### config.mk
export PLATFORM = asap7
export DESIGN_NAME = imem_port_arbiter
export DESIGN_NICKNAME = d
export VERILOG_FILES = /design/src/rtl/imem_arb_pkg.sv /design/src/rtl/rr_arb2.sv /design/src/rtl/imem_port_arbiter.sv
export SDC_FILE = /design/constraint.sdc
export NUM_CORES = 1
export LEC_CHECK = 0
export BUFFER_PORTS_ARGS = -buffer_cell BUFx2_ASAP7_75t_R
export CAP_MARGIN = 0
export CORE_AREA = 1 1 19.3 19.5
export CORNER = WC
export DETAILED_ROUTE_END_ITERATION = 6
export DIE_AREA = 0 0 20.3 20.5
export HOLD_SLACK_MARGIN = 10.0
export MAX_ROUTING_LAYER = M5
export SYNTH_ARGS = -nofsm -noshare
export SYNTH_HDL_FRONTEND = slang
export SYNTH_SLANG_ARGS = --single-unit
### constraint.sdc
# times in ps, capacitances in fF
create_clock -name clk -period 525 [get_ports clk]
set_input_delay 52.5 -clock clk [delete_from_list [all_inputs] [get_ports clk]]
set_output_delay 52.5 -clock clk [all_outputs]
set_load 0.5 [all_outputs]
### src/rtl/imem_arb_pkg.sv
// rtl/imem_arb_pkg.sv - shared types and constants for the instruction-memory port arbiter
package imem_arb_pkg;

  typedef enum logic [1:0] {
    IDLE  = 2'd0,
    ISSUE = 2'd1,
    WAIT  = 2'd2,
    RESP  = 2'd3
  } arb_state_e;

  // Requester ids, also used as bit positions in the one-hot winner vector
  localparam logic REQ_FETCH = 1'b0;
  localparam logic REQ_LOAD  = 1'b1;

  // RISC-V addi x0,x0,0, handy as filler data
  localparam logic [31:0] NOP_INSN = 32'h00000013;

endpackage

### src/rtl/rr_arb2.sv
// rtl/rr_arb2.sv - two-way round-robin arbiter with loader lock and fetch starvation guard
module rr_arb2
  import imem_arb_pkg::*;
#(
  parameter int STARVE_LIMIT = 8
) (
  input  logic       clk,
  input  logic       reset_n,
  input  logic       f_req,
  input  logic       f_pend,
  input  logic       l_req,
  input  logic       l_lock,
  input  logic       take,
  output logic [1:0] win
);

  localparam int CW = $clog2(STARVE_LIMIT + 1);
  localparam logic [CW-1:0] LIMIT = CW'(STARVE_LIMIT);

  logic          last_load_q;
  logic [CW-1:0] starve_q;

  // Pick the winner: alternate on contention, a locked loader keeps the port until fetch has starved long enough
  always_comb begin
    win = 2'b00;
    if (f_req && l_req) begin
      if (last_load_q && !(l_lock && (starve_q != LIMIT))) begin
        win[REQ_FETCH] = 1'b1;
      end else begin
        win[REQ_LOAD] = 1'b1;
      end
    end else if (f_req) begin
      win[REQ_FETCH] = 1'b1;
    end else if (l_req) begin
      win[REQ_LOAD] = 1'b1;
    end
  end

  // Remember the last grant and count loader grants taken while a fetch was waiting
  always_ff @(posedge clk or negedge reset_n) begin
    if (!reset_n) begin
      last_load_q <= 1'b0;
      starve_q    <= '0;
    end else begin
      if (take) begin
        last_load_q <= win[REQ_LOAD];
      end
      if (take && win[REQ_LOAD] && f_pend) begin
        if (starve_q != LIMIT) begin
          starve_q <= starve_q + 1'b1;
        end
      end else if ((take && win[REQ_FETCH]) || !f_pend) begin
        starve_q <= '0;
      end
    end
  end

endmodule

### src/rtl/imem_port_arbiter.sv
// rtl/imem_port_arbiter.sv - shares the instruction memory port between fetch and the loader/debug port
module imem_port_arbiter
  import imem_arb_pkg::*;
#(
  parameter int ADDR_WIDTH   = 32,
  parameter int DATA_WIDTH   = 32,
  parameter int MEM_LATENCY  = 1,
  parameter int STARVE_LIMIT = 8
) (
  input  logic                  clk,
  input  logic                  reset_n,
  input  logic                  f_req,
  input  logic [ADDR_WIDTH-1:0] f_addr,
  input  logic                  f_kill,
  output logic                  f_gnt,
  output logic                  f_rsp_valid,
  output logic [DATA_WIDTH-1:0] f_rdata,
  input  logic                  l_req,
  input  logic                  l_we,
  input  logic [ADDR_WIDTH-1:0] l_addr,
  input  logic [DATA_WIDTH-1:0] l_wdata,
  input  logic                  l_lock,
  output logic                  l_gnt,
  output logic                  l_rsp_valid,
  output logic [DATA_WIDTH-1:0] l_rdata,
  output logic                  mem_valid,
  output logic                  mem_we,
  output logic [ADDR_WIDTH-1:0] mem_addr,
  output logic [DATA_WIDTH-1:0] mem_wdata,
  input  logic [DATA_WIDTH-1:0] mem_rdata,
  output logic                  busy
);

  localparam logic [2:0] LAT = 3'(MEM_LATENCY);

  arb_state_e            state_q, state_d;
  logic [1:0]            win;
  logic                  take;
  logic                  f_req_eff;
  logic                  owner_q;
  logic                  we_q;
  logic                  killed_q;
  logic [2:0]            wait_cnt_q;
  logic [ADDR_WIDTH-1:0] addr_q;
  logic [DATA_WIDTH-1:0] wdata_q;
  logic [DATA_WIDTH-1:0] f_rdata_q;
  logic [DATA_WIDTH-1:0] l_rdata_q;

  // A flushed fetch may not win arbitration in the cycle of the flush
  assign f_req_eff = f_req & ~f_kill;

  rr_arb2 #(
    .STARVE_LIMIT(STARVE_LIMIT)
  ) u_rr_arb2 (
    .clk    (clk),
    .reset_n(reset_n),
    .f_req  (f_req_eff),
    .f_pend (f_req),
    .l_req  (l_req),
    .l_lock (l_lock),
    .take   (take),
    .win    (win)
  );

  // State register
  always_ff @(posedge clk or negedge reset_n) begin
    if (!reset_n) begin
      state_q <= IDLE;
    end else begin
      state_q <= state_d;
    end
  end

  // Sequencing, grants, memory strobe and response pulses
  always_comb begin
    state_d     = state_q;
    take        = 1'b0;
    f_gnt       = 1'b0;
    l_gnt       = 1'b0;
    mem_valid   = 1'b0;
    f_rsp_valid = 1'b0;
    l_rsp_valid = 1'b0;
    case (state_q)
      IDLE: begin
        if (reset_n) begin
          f_gnt = win[REQ_FETCH];
          l_gnt = win[REQ_LOAD];
          take  = |win;
          if (take) begin
            state_d = ISSUE;
          end
        end
      end
      ISSUE: begin
        mem_valid = 1'b1;
        state_d   = WAIT;
      end
      WAIT: begin
        if (wait_cnt_q == 3'd1) begin
          state_d = RESP;
        end
      end
      RESP: begin
        f_rsp_valid = (owner_q == REQ_FETCH) && !killed_q && !f_kill;
        l_rsp_valid = (owner_q == REQ_LOAD);
        state_d     = IDLE;
      end
      default: state_d = IDLE;
    endcase
  end

  // Command latch on accept, latency countdown, flush tracking and read data capture
  always_ff @(posedge clk or negedge reset_n) begin
    if (!reset_n) begin
      owner_q    <= REQ_FETCH;
      we_q       <= 1'b0;
      killed_q   <= 1'b0;
      wait_cnt_q <= '0;
      addr_q     <= '0;
      wdata_q    <= '0;
      f_rdata_q  <= '0;
      l_rdata_q  <= '0;
    end else begin
      case (state_q)
        IDLE: begin
          if (take) begin
            owner_q  <= win[REQ_LOAD];
            we_q     <= win[REQ_LOAD] & l_we;
            addr_q   <= win[REQ_LOAD] ? l_addr : f_addr;
            killed_q <= 1'b0;
            if (win[REQ_LOAD]) begin
              wdata_q <= l_wdata;
            end
          end
        end
        ISSUE: begin
          wait_cnt_q <= LAT;
          if (f_kill) begin
            killed_q <= 1'b1;
          end
        end
        WAIT: begin
          wait_cnt_q <= wait_cnt_q - 3'd1;
          if (f_kill) begin
            killed_q <= 1'b1;
          end
          if (wait_cnt_q == 3'd1) begin
            if (owner_q == REQ_LOAD) begin
              l_rdata_q <= we_q ? '0 : mem_rdata;
            end else begin
              f_rdata_q <= mem_rdata;
            end
          end
        end
        default: ;
      endcase
    end
  end

  assign mem_we    = mem_valid & we_q;
  assign mem_addr  = addr_q;
  assign mem_wdata = wdata_q;
  assign f_rdata   = f_rdata_q;
  assign l_rdata   = l_rdata_q;
  assign busy      = (state_q != IDLE);

endmodule

Word level (Yosys, flattened, before mapping)
Cells that the tools add are included.
W data, S select, Z words.
{"block": "totals", "regBits": 141, "inputBits": 135, "output_inout_bits": 135, "word_cells": 84}
{"block": "classes", "n_addsub": 2, "eq_ne": 11, "mux": 28, "bitwise_logic": 5, "reduce_logical": 27}
{"op": "$mux W32", "count": 2}
{"op": "$mux W1", "count": 16}
{"op": "$reduce_and A3 Y1", "count": 5}
{"op": "$mux W4", "count": 3}
{"op": "$logic_and A1 B1 Y1", "count": 8}
{"op": "$mux W2", "count": 4}
{"op": "$ne A2 B2 Y1 const B", "count": 4}
{"op": "$pmux W2 S4", "count": 1}
{"op": "$reduce_bool A2 Y1", "count": 4}
{"op": "$pmux W3 S2", "count": 1}
{"op": "$add A4 B1 Y4 const B", "count": 1}
{"op": "$eq A2 B2 Y1 const B", "count": 2}
{"op": "$logic_not A1 Y1", "count": 4}
{"op": "$ne A2 B1 Y1 const B", "count": 2}
{"op": "$ne A4 B4 Y1 const B", "count": 1}
{"op": "$reduce_and A2 Y1", "count": 2}
{"op": "$reduce_or A2 Y1", "count": 2}
{"op": "$and A1 B1 Y1", "count": 3}
{"op": "$eq A3 B1 Y1 const B", "count": 1}
{"op": "$sub A3 B1 Y3 const B", "count": 1}
{"op": "$eq A2 B1 Y1 const B", "count": 1}
{"op": "$logic_not A2 Y1", "count": 1}
{"op": "$not A1 Y1", "count": 2}
{"op": "$pmux W1 S2", "count": 1}
{"op": "$logic_or A1 B1 Y1", "count": 1}

Logic depth before layout (Yosys ltp)
Gate-level depths: netlist of the first run.
{"block": "depth", "ltp_word": 13, "mapped_depth": 8, "depth_no_buf": 6}

Hierarchy
From an unflattened synthesis of the first run, not the netlist that was laid out.
{"block": "hier_totals", "cells_unflattened": 754, "hier_area_um2": 103.882}
{"mod": "imem_port_arbiter", "n_inst": 1, "cells_each": 708, "area_per_inst_um2": 97.788}
{"mod": "rr_arb2", "n_inst": 1, "cells_each": 46, "area_per_inst_um2": 6.094}

Least setup slack after synthesis of the first run
No wires, ideal clock.
{"block": "synth_path", "path_type": "flip-flop to flip-flop", "startpoint": "register u_rr_arb2.starve_q[0]", "endpoint": "register u_rr_arb2.starve_q[3]", "arrival_ps": 403.7, "slack_ps": 110.4, "path_stages_with_launch": 8, "n_path_buf": 1, "synth_period_minus_slack_ps": 414.6, "cell_sequence": "DFFASRHQNx1 INVx2 OR4x1 OAI21x1 INVx3 AND2x2 OA211x2 BUFx3"}
{"block": "synth_between", "elab_chain_len": 13, "elab_cells_between_ends": 20, "cone_classes": "add/sub: 1; eq/ne: 2; mux: 7; reduce/logical: 10"}
{"item": "start, declared", "line_no": "rr_arb2.sv:21", "text": "logic [CW-1:0] starve_q;"}
{"item": "start signal, assigned", "line_no": "rr_arb2.sv:50", "text": "starve_q <= starve_q + 1'b1;"}
{"item": "$ne A4 B4 Y1", "line_no": "rr_arb2.sv:27, rr_arb2.sv:49"}
{"item": "$logic_and A1 B1 Y1", "line_no": "rr_arb2.sv:27", "text": "if (last_load_q && !(l_lock && (starve_q != LIMIT))) begin"}
{"item": "$logic_not A1 Y1", "line_no": "rr_arb2.sv:27"}
{"item": "$logic_and A1 B1 Y1", "line_no": "rr_arb2.sv:27"}
{"item": "$mux W1", "line_no": "rr_arb2.sv:27"}
{"item": "$mux W2", "line_no": "rr_arb2.sv:26", "text": "if (f_req && l_req) begin"}
{"item": "$reduce_or A2 Y1", "line_no": "imem_port_arbiter.sv:88", "text": "take = |win;"}
{"item": "$mux W1", "line_no": "imem_port_arbiter.sv:85", "text": "if (reset_n) begin"}
{"item": "$mux W1", "line_no": "imem_port_arbiter.sv:83", "text": "case (state_q)"}
{"item": "$logic_and A1 B1 Y1 (on tied branches)", "line_no": "rr_arb2.sv:48, rr_arb2.sv:52"}
{"item": "$logic_and A1 B1 Y1 or $logic_or A1 B1 Y1 (tied branches)", "line_no": "rr_arb2.sv:48, rr_arb2.sv:52"}
{"item": "$ne A2 B2 Y1 (no line) or $reduce_bool A2 Y1 (tied branches)"}
{"item": "$reduce_and A2 Y1 (no line)"}
Parallel ways exist; a longest one is shown, timed or not. The select of a mux whose other input is x is not followed.
A chain may end at the register's enable or synchronous reset.

Worst setup path after layout of the first run
{"block": "layout_path", "startpoint": "register state_q[1]", "endpoint": "register l_rdata_q[17], in the netlist l_rdata[17]"}
{"block": "layout_between", "elab_chain_len": 2}
{"item": "start, declared", "line_no": "imem_port_arbiter.sv:36", "text": "arb_state_e state_q, state_d;"}
{"item": "start signal, assigned", "line_no": "imem_port_arbiter.sv:70", "text": "state_q <= state_d;"}
{"item": "$eq A2 B2 Y1", "line_no": "imem_port_arbiter.sv:124", "text": "case (state_q)"}
{"item": "$reduce_and A3 Y1 (no line)"}
{"item": "end signal, assigned", "line_no": "imem_port_arbiter.sv:149", "text": "l_rdata_q <= we_q ? '0 : mem_rdata;"}
{"item": "end, declared", "line_no": "imem_port_arbiter.sv:47", "text": "logic [DATA_WIDTH-1:0] l_rdata_q;"}
No other way between the ends.

==> results.cfg, run 1 <==
[critical_path]
cp-end-kind = flop
critPathSlowestCell = AND2x2_ASAP7_75t_R
worst_ep_required_time_ps = 615
crit_family = simple AND/OR/NAND/NOR gates
setup.worst_path.start_class = flop
critPathBufInv = 2
worst-path-max-fanout = 32
crit_path_max_incr_delay_ps = 111
crit_arrival_ps = 592
critPathKind = reg -> reg
critical_path.cell_chain = BUFx2 > INVx2 > AND5x2 > AND2x2 > AND3x1 > AO21x1

[yosys]
synthTopCellsByArea = DFFASRHQNx1_ASAP7_75t_R (54%), INVx1_ASAP7_75t_R (7.7%), AO21x1_ASAP7_75t_R (7.1%), AND3x1_ASAP7_75t_R (5.9%), AOI22x1_ASAP7_75t_R (4.7%)
most_area_hungry_cell_type_in_the_yosys_netlist = DFFASRHQNx1_ASAP7_75t_R
synth.most_common_cell = INVx1_ASAP7_75t_R
syn_area_um2 = 99.2
synth.avg_cell_area_um2 = 0.139
synth.lib_cells_used.distinct = 34
synth-main-ff-cell = DFFASRHQNx1_ASAP7_75t_R
async_reset_ff_frac = 1.00
synth.cells.most_frequent = INVx1_ASAP7_75t_R (175), DFFASRHQNx1_ASAP7_75t_R (140), AO21x1_ASAP7_75t_R (81)
synth_warn = 1
netlist.area_leader.share = 0.535
synth-seq-cells = 140
synth_seq_area_share = 0.535
netlist_instances = 711

[final_layout]
fin_nets = 1530
final-seq-area_um2 = 53.1
layout-drive-gt1-share = 0.506
area_delta_synth_final_pct = 54.3
multiInputGateArea_um2 = 34.8
fillers = 1681
antenna_cells = 0
stdcell_area_um2 = 153

[detailed_routing]
num_vias = 9092
drt_drc_violations_left = 0
drt.antenna.violating_nets = 0
totalWireLength_um = 2780
dr_wl_m4_um = 309
avgRoutedWirePerCell_um = 1.80
drt_first_pass_iters = 4
wl_m2_um = 1100
vias_per_cell = 5.89
m3_wirelength_um = 1260
detail_route.iter0.violations = 221

[sta]
highest_achievable_clock_rate_mhz = 1990
post-route-period-util = 0.956
grt_setup_unrepaired = false
count_of_final_max_slew_check_failures = 0
clock_skew_ps = 7.81
worst-slew-pin-transition_ps = 204
setup-violations-final = 0
min_period_ps = 502
finalSetupTns_ps = 0
hold_violations = 0
maxSlewHeadroom = 0.362

[floorplanning]
die_w_um = 20.3
start_util = 0.296
chipHeight_um = 20.5
dieArea_um2 = 416
placementRows = 68
ioPinCount = 270
core_area_um2 = 335

[pwr]
ir_drop_mv = 2.29
p_per_area_mw_per_mm2 = 8190
static-leakage-power_nw = 1570

[cts]
clock-sinks = 140
clock_tree.buffer_depth = 2
cts_htree_levels = 4
clock_latency_ps = 123
cts_root_buf = BUFx4_ASAP7_75t_R
cts_tree = done
clk_transition_reported_paths_ps = 24
cts_inserted_buffers = 17

[global_routing]
largest_net_degree_at_the_start_of_global_routing = 66
grt_first_pass_wirelength_um = 4290
overflow = 0
first_global_vias = 8701
grtUsageTotal = 0.105

[place]
post_detailed_placement_half_perimeter_wirelength_um = 1870
gp_routability_congestion = 0.613
placedInstanceArea_um2 = 128
buffer_ports.inserted = 269

[min_path]
worst_hold_path_type = in -> reg

[job]
cap_viol_max_count = 0

[status]
result_of_the_run = completed
## tightest hold or removal path: cells and delay by family
kind                   cells  cell delay (ps)
buffers and inverters      3               78
AOI/OAI and AO/OA          1               31
## stage by stage
step	instances	util	power, mW	hold slack, ps	setup slack, ps
after floorplan	850	-	0.781	24.3	110
after global placement	1232	0.381	0.963	48.6	44.3
after detailed placement	1232	0.381	0.966	48.4	31.1
after CTS	1521	0.452	1.26	5.66	0.505
after global routing	1544	0.456	1.31	12.3	8.33
final	1544	0.456	1.25	17.3	22.9
## final timing paths
check,start,endpoint,slack [ps],depth (start not counted)
worst min-delay path,l_we,we_q,17,4
min in group asynchronous,reset_n,l_rdata[28],30,5
worst max register to register,state_q[1],l_rdata[17],23,6
worst max-delay path,state_q[1],l_rdata[17],23,6
max in group asynchronous,reset_n,f_rdata[18],392,5
worst min register to register,l_rdata[2],l_rdata[2],102,2
## final cells by class
class / instances / area share
inverters: 178 / 0.0515
well taps: 136 / 0.0259
flip-flops and latches: 140 / 0.347
multi-input cells: 349 / 0.228
repair inverters: 1 / 0.000381
clock buffers: 20 / 0.0250
repair buffers: 568 / 0.276
clock inverters: 12 / 0.00705
tie cells: 140 / 0.0400
## routing by layer
| layer | track usage | share of wire | up-vias |
|---|---|---|---|
| M1 | - | - | 3471 |
| M2 | 0.186 | 0.39 | 4894 |
| M3 | 0.154 | 0.45 | 603 |
| M4 | 0.0316 | 0.11 | 124 |
| M5 | 0.0232 | 0.043 | 0 |
| M6 | - | 0 | 0 |
| M7 | - | 0 | - |
## flip-flops by register name, indices dropped and copies added (netlist names), 2 cells and up
signal / count
f_rdata: 32
wait_cnt_q: 3
u_rr_arb2.starve_q: 4
mem_addr: 32
state_q: 2
mem_wdata: 32
l_rdata: 32
## layout by cell type (no fill, tap or decap), drive strengths merged, types with 2 or more instances in the layout
| master | netlist | layout |
|---|---|---|
| AND2 | 37 | 37 |
| OR3 | 7 | 7 |
| INV | 178 | 191 |
| AO22 | 2 | 2 |
| OA211 | 2 | 2 |
| XOR2 | 2 | 2 |
| AO21 | 103 | 103 |
| AOI22 | 32 | 32 |
| BUF | 43 | 588 |
| AO32 | 2 | 2 |
| OA21 | 36 | 36 |
| AND3 | 67 | 67 |
| OR2 | 2 | 2 |
| DFFASRHQN | 140 | 140 |
| TIEHI | 1 | 140 |
| AND4 | 2 | 2 |
| OAI21 | 4 | 4 |
| AND5 | 2 | 2 |
| NAND2 | 39 | 39 |
| XNOR2 | 2 | 2 |
| AO31 | 2 | 2 |
## report_power, final
| part | total, mW | switching (mW) | leakage, nW | internal, mW |
|---|---|---|---|---|
| sequential | 0.464 | 0.0518 | 327 | 0.412 |
| combinational | 0.555 | 0.253 | 1140 | 0.301 |
| clock | 0.233 | 0.106 | 95.7 | 0.127 |
## what timing repair did
action	CTS	global route
endpoints found under the setup margin	3	2
gates resized for setup	4	0
hold endpoints to repair	201	16
setup buffers	3	6
gates cloned	0	1
pin swaps	1	1
hold buffers	254	16
## kinds of logic (layout without fill, tap and decap cells)
logic type      count (synthesis)  in the layout  synth area share
compound gates                186            186             0.201
xor+xnor                        4              4           0.00647
buf+inv                       221            779             0.113
flops                         140            140             0.535
other cells                     1            140          0.000441
simple gates                  159            159             0.144
No activity file was read; power rests on OpenSTA's default activity.
==> run 2: changes to the inputs <==
==> constraint.sdc (replaced) <==
# times in ps, capacitances in fF
create_clock -name clk -period 525 [get_ports clk]
set_input_delay 52.5 -clock clk [delete_from_list [all_inputs] [get_ports clk]]
set_output_delay 52.5 -clock clk [all_outputs]
set_load 10 [all_outputs]
==> run 2 against run 1 <==
Net effect: combinational power increased by 78%; clock power increased by 5%; sequential share of layout area is essentially flat; clock-buffer cell count increased by 4; worst hold slack got worse by 0.088 ps; final area about the same; critical path depth shrank 1; register-to-register slack better by 17 ps; total power rose by 35%; final cell count hardly changed; sequential power hardly changed; critical path type is now reg -> out; critical endpoint is now f_gnt.
==> results.cfg, run 2 (same netlist as run 1, synthesis figures left out) <==
[pwr]
pwr-share-seq = 0.272
proportion_of_power_drawn_by_combinational_gates = 0.583
static-leakage-power_nw = 1560
p_per_area_mw_per_mm2 = 11100
totalPowerFinal_mw = 1.70
switching_share = 0.489
intPower_uw = 865
clock_power_share = 0.144
power.switching_uw = 830
ir_drop_mv = 2.64

[sta]
post-route-period-util = 0.955
maxSlewHeadroom = 0.239
finalSetupTns_ps = 0
min_period_ps = 502
hold_violations = 0
highest_achievable_clock_rate_mhz = 1990
setup-violations-final = 0
clock_skew_ps = 8.25
count_of_final_max_slew_check_failures = 0
grt_setup_unrepaired = false
worst-slew-pin-transition_ps = 244
timing.final.ws_setup_ps = 23.4
holdWs_ps = 17.2

[critical_path]
critPathKind = reg -> out
timing.critical_path.from = state_q[0]
crit-reg2reg-launch = u_rr_arb2.starve_q[0]
crit_arrival_ps = 449
worst-path-max-fanout = 12
cp-end-kind = output port
worst_ep_required_time_ps = 473
setup.worst_path.start_class = flop

[floorplanning]
ioPinCount = 270
chipHeight_um = 20.5
start_util = 0.296
placementRows = 68
dieArea_um2 = 416
core_area_um2 = 335
die_w_um = 20.3

[final_layout]
layout-drive-gt1-share = 0.506
antenna_cells = 0
finish.cell_count_without_fillers = 1543
mostFrequentLayoutCells = BUFx2_ASAP7_75t_R (553), INVx1_ASAP7_75t_R (175), DFFASRHQNx1_ASAP7_75t_R (140), TIEHIx1_ASAP7_75t_R (140), AO21x1_ASAP7_75t_R (81)
fin_nets = 1529
area_delta_synth_final_pct = 54.3
final_common_cell = BUFx2_ASAP7_75t_R

[detailed_routing]
totalWireLength_um = 2770
drt_first_pass_iters = 4
num_vias = 9054
detail_route.iter0.violations = 155
avgRoutedWirePerCell_um = 1.80
vias_per_cell = 5.87
drt_drc_violations_left = 0
drt.antenna.violating_nets = 0

[cts]
cts_tree = done
clk_transition_reported_paths_ps = 23
cts_inserted_buffers = 17
cts_root_buf = BUFx4_ASAP7_75t_R
clock_tree.buffer_depth = 2
cts_htree_levels = 4
clock_latency_ps = 124
clock-sinks = 140

[job]
cap_viol_max_count = 0

[min_path]
worst_hold_path_type = in -> reg
hold_path_startpoint = l_we

[place]
gp_routability_congestion = 0.614
post_detailed_placement_half_perimeter_wirelength_um = 1820
buffer_ports.inserted = 269
dp.cells = 1231
detailedPlace.worstSlack_ps = 37.9

[global_routing]
overflow = 0
first_global_vias = 8663
grtUsageTotal = 0.105
largest_net_degree_at_the_start_of_global_routing = 76
grt_first_pass_wirelength_um = 4240

[status]
result_of_the_run = completed
## run 2: cell types whose count changed in the layout (fill, tap and decap cells not counted), sizes merged
cell / change
BUF: +3
INV: -4
## run 2: area by class of cell
type / count / area, um2
Tap cell: 136 / 3.97
Timing Repair Buffer: 567 / 41.8
Clock buffer: 24 / 4.55
Multi-Input combinational cell: 349 / 34.8
Inverter: 178 / 7.87
Sequential cell: 140 / 53.1
Tie cell: 140 / 6.12
Fill cell: 1709 / 182
Timing Repair inverter: 1 / 0.0583
Clock inverter: 8 / 0.656
## run 2: path summary, 6_finish.rpt
path / endpoint / slack [ps] / depth (start not counted)
worst min-delay path: we_q / 17 / 4
worst max register to register: u_rr_arb2.starve_q[1] / 40 / 7
min in group asynchronous: f_rdata[5] / 22 / 4
worst max-delay path: f_gnt / 23 / 5
worst min register to register: l_rdata[24] / 102 / 2
max in group asynchronous: l_rdata[20] / 397 / 4
## run 2: per-layer routing
metal	share of wire	track usage	wire, um
M2	0.38	0.178	1040
M3	0.46	0.156	1270
M4	0.12	0.0336	328
M5	0.049	0.0269	135
M6	0	-	0
M7	0	-	0
## run 2: per-stage QoR
step / area [um2] / util
floorplan: 105 / -
global placement: 127 / 0.379
detailed placement: 127 / 0.379
CTS: 152 / 0.452
global route: 153 / 0.456
finish: 153 / 0.456
## run 2: power by group through the flow
stage | Clock [mW] | Sequential, mW | Combinational, mW
6_report | 0.245 | 0.462 | 0.990
3_3_place_gp | 0 | 0.467 | 0.926
4_1_cts | 0.250 | 0.462 | 0.989
5_1_grt | 0.257 | 0.468 | 1.02
2_1_floorplan | 0 | 0.461 | 0.750
3_5_place_dp | 0 | 0.468 | 0.929
## run 2: critical path, stage by stage (launching register included)
cell and delay (ps):
DFFASRHQNx1_ASAP7_75t_R 96, BUFx6f_ASAP7_75t_R 42, AND3x2_ASAP7_75t_R 60, OA21x2_ASAP7_75t_R 41, AND3x1_ASAP7_75t_R 40, BUFx4f_ASAP7_75t_R 43
## run 2: repair_timing
| action | 4_1_cts | 5_1_grt |
|---|---|---|
| hold endpoints to repair | 197 | 16 |
| gates resized for setup | 8 | 5 |
| cloned | 1 | 0 |
| hold buffers | 255 | 16 |
| endpoints found under the setup margin | 3 | 4 |
| pin swaps | 0 | 1 |
| setup buffers | 6 | 2 |
==> run 3: changes to the inputs <==
--- a/config.mk
+++ b/config.mk
@@ -7,12 +7,15 @@
 export LEC_CHECK = 0
 export BUFFER_PORTS_ARGS = -buffer_cell BUFx2_ASAP7_75t_R
 export CAP_MARGIN = 0
+export CELL_PAD_IN_SITES_DETAIL_PLACEMENT = 0
+export CELL_PAD_IN_SITES_GLOBAL_PLACEMENT = 1
 export CORE_AREA = 1 1 19.3 19.5
 export CORNER = WC
 export DETAILED_ROUTE_END_ITERATION = 6
 export DIE_AREA = 0 0 20.3 20.5
 export HOLD_SLACK_MARGIN = 10.0
 export MAX_ROUTING_LAYER = M5
+export PLACE_DENSITY_LB_ADDON = 0.1
 export SYNTH_ARGS = -nofsm -noshare
 export SYNTH_HDL_FRONTEND = slang
 export SYNTH_SLANG_ARGS = --single-unit
==> run 3 against run 2 <==
Net effect: final area decreased by 0.35%; worst hold slack lost 4.0 ps; clock skew decreased by 0.59 ps; setup slack improved by 3.0 ps; final cell count decreased by 0.32%; critical endpoint is now l_rsp_valid; non-clock buffer count decreased by 5; utilization down 0.16 points; combinational power down 0.8%; total power decreased by 1.3%; wire length fell by 3.0%; largest cell class unchanged; clock power fell by 6%.
==> results.cfg, run 3 (same netlist as run 1, synthesis figures left out) <==
[pwr]
ir_drop_mv = 2.65
p_per_area_mw_per_mm2 = 11000
static-leakage-power_nw = 1550
totalPowerFinal_mw = 1.68

[detailed_routing]
drt_first_pass_iters = 4
avgRoutedWirePerCell_um = 1.75
detail_route.iter0.violations = 189
wl_m2_um = 1070
vias_per_cell = 5.66
totalWireLength_um = 2690
dr_wl_m4_um = 226
routed.top_layer = M5
num_vias = 8711
m3_wirelength_um = 1240
drt_drc_violations_left = 0
drt.antenna.violating_nets = 0

[critical_path]
worst-path-max-fanout = 35
rrSetupSlack_ps = 28
setup.worst_path.start_class = flop
worst_ep_required_time_ps = 473
crit-reg2reg-capture = l_rdata[5]
critPathKind = reg -> out
crit-reg2reg-launch = state_q[1]
cp-end-kind = output port
crit_arrival_ps = 446
r2r_cells = 6

[sta]
finalSetupTns_ps = 0
min_period_ps = 499
count_of_final_max_slew_check_failures = 0
holdWs_ps = 13.2
setup-violations-final = 0
timing.final.ws_setup_ps = 26.4
clock_skew_ps = 7.66
post-route-period-util = 0.950
hold_violations = 0
worst-slew-pin-transition_ps = 262
maxSlewHeadroom = 0.183
grt_setup_unrepaired = false
highest_achievable_clock_rate_mhz = 2010

[cts]
clock-sinks = 140
clock_latency_ps = 123
cts_inserted_buffers = 17
cts_root_buf = BUFx4_ASAP7_75t_R
cts_htree_levels = 4
clock_tree.buffer_depth = 2
clk_transition_reported_paths_ps = 22
cts_tree = done

[min_path]
hold_path_startpoint = l_addr[25]
worst_hold_path_depth = 5
hold-path-endpoint = mem_addr[25]
worst_hold_path_type = in -> reg

[final_layout]
fin_nets = 1524
multiInputGateArea_um2 = 34.8
antenna_cells = 0
layout-drive-gt1-share = 0.504
final-seq-area_um2 = 53.1
area_delta_synth_final_pct = 53.7
final_util = 0.455
final_common_cell = BUFx2_ASAP7_75t_R
stdcell_area_um2 = 152
finish.cell_count_without_fillers = 1538
mostFrequentLayoutCells = BUFx2_ASAP7_75t_R (552), INVx1_ASAP7_75t_R (175), DFFASRHQNx1_ASAP7_75t_R (140), TIEHIx1_ASAP7_75t_R (140), AO21x1_ASAP7_75t_R (81)
fillers = 1952

[global_routing]
first_global_vias = 8731
grt_first_pass_wirelength_um = 4230
grtUsageTotal = 0.104
overflow = 0
largest_net_degree_at_the_start_of_global_routing = 75

[place]
buffer_ports.inserted = 269
post_detailed_placement_half_perimeter_wirelength_um = 1900
placedInstanceArea_um2 = 127
dp.cells = 1233
detailedPlace.worstSlack_ps = 44.7
gp_routability_congestion = 0.583

[floorplanning]
die_w_um = 20.3
placementRows = 68
dieArea_um2 = 416
chipHeight_um = 20.5
start_util = 0.296
core_area_um2 = 335
ioPinCount = 270

[status]
result_of_the_run = completed

[job]
cap_viol_max_count = 0
[run 3: cell count changes in the layout (fill, tap and decap cells not counted), moves of 2 or more]
cell | previous run | this run
BUFx10_ASAP7_75t_R | 18 | 16
BUFx3_ASAP7_75t_R | 8 | 5
BUFx5_ASAP7_75t_R | 3 | 1
BUFx6f_ASAP7_75t_R | 3 | 6
INVx3_ASAP7_75t_R | 5 | 3
INVx5_ASAP7_75t_R | 1 | 4
[run 3: layer usage]
layer	vias to the layer above	global-route usage
M1	3459	-
M2	4674	0.174
M3	434	0.158
M4	144	0.0306
M5	0	0.0295
M6	0	-
M7	-	-
[run 3: layout make-up]
| class | instances | area share |
|---|---|---|
| Sequential cell | 140 | 0.348 |
| Clock buffer | 24 | 0.0275 |
| Clock inverter | 8 | 0.00478 |
| Inverter | 178 | 0.0517 |
| Tie cell | 140 | 0.0402 |
| Multi-Input combinational cell | 349 | 0.228 |
| Timing Repair inverter | 1 | 0.000383 |
| Tap cell | 136 | 0.0260 |
| Timing Repair Buffer | 562 | 0.273 |
[run 3: critical path, stage by stage, from the launching register on]
cell and delay, ps:
DFFASRHQNx1_ASAP7_75t_R 114, BUFx4f_ASAP7_75t_R 71, OR3x1_ASAP7_75t_R 57, INVx1_ASAP7_75t_R 14, BUFx2_ASAP7_75t_R 59
[run 3: worst max-delay path by stage]
stage | start | slack [ps] | to
6_report | owner_q | 26 | l_rsp_valid
5_1_grt | state_q[1] | 3 | l_rdata[10]
4_1_cts | owner_q | 4 | l_rsp_valid
3_5_place_dp | wait_cnt_q[0] | 45 | l_rdata[6]
3_3_place_gp | u_rr_arb2.starve_q[1] | 50 | u_rr_arb2.starve_q[1]
2_1_floorplan | state_q[1] | 91 | f_gnt
[run 3: timing repair]
action | CTS | global route
endpoints found under the hold margin | 191 | 11
gates cloned | 1 | 0
hold buffers | 255 | 11
setup buffers | 4 | 2
pin swaps | 1 | 0
resized for setup | 7 | 2
endpoints found under the setup margin | 4 | 5
[run 3: power breakdown]
| group | switching, mW | internal, mW | total (mW) |
|---|---|---|---|
| combinational | 0.674 | 0.307 | 0.982 |
| sequential | 0.0494 | 0.412 | 0.462 |
| clock | 0.0993 | 0.132 | 0.231 |
| total | 0.823 | 0.851 | 1.68 |
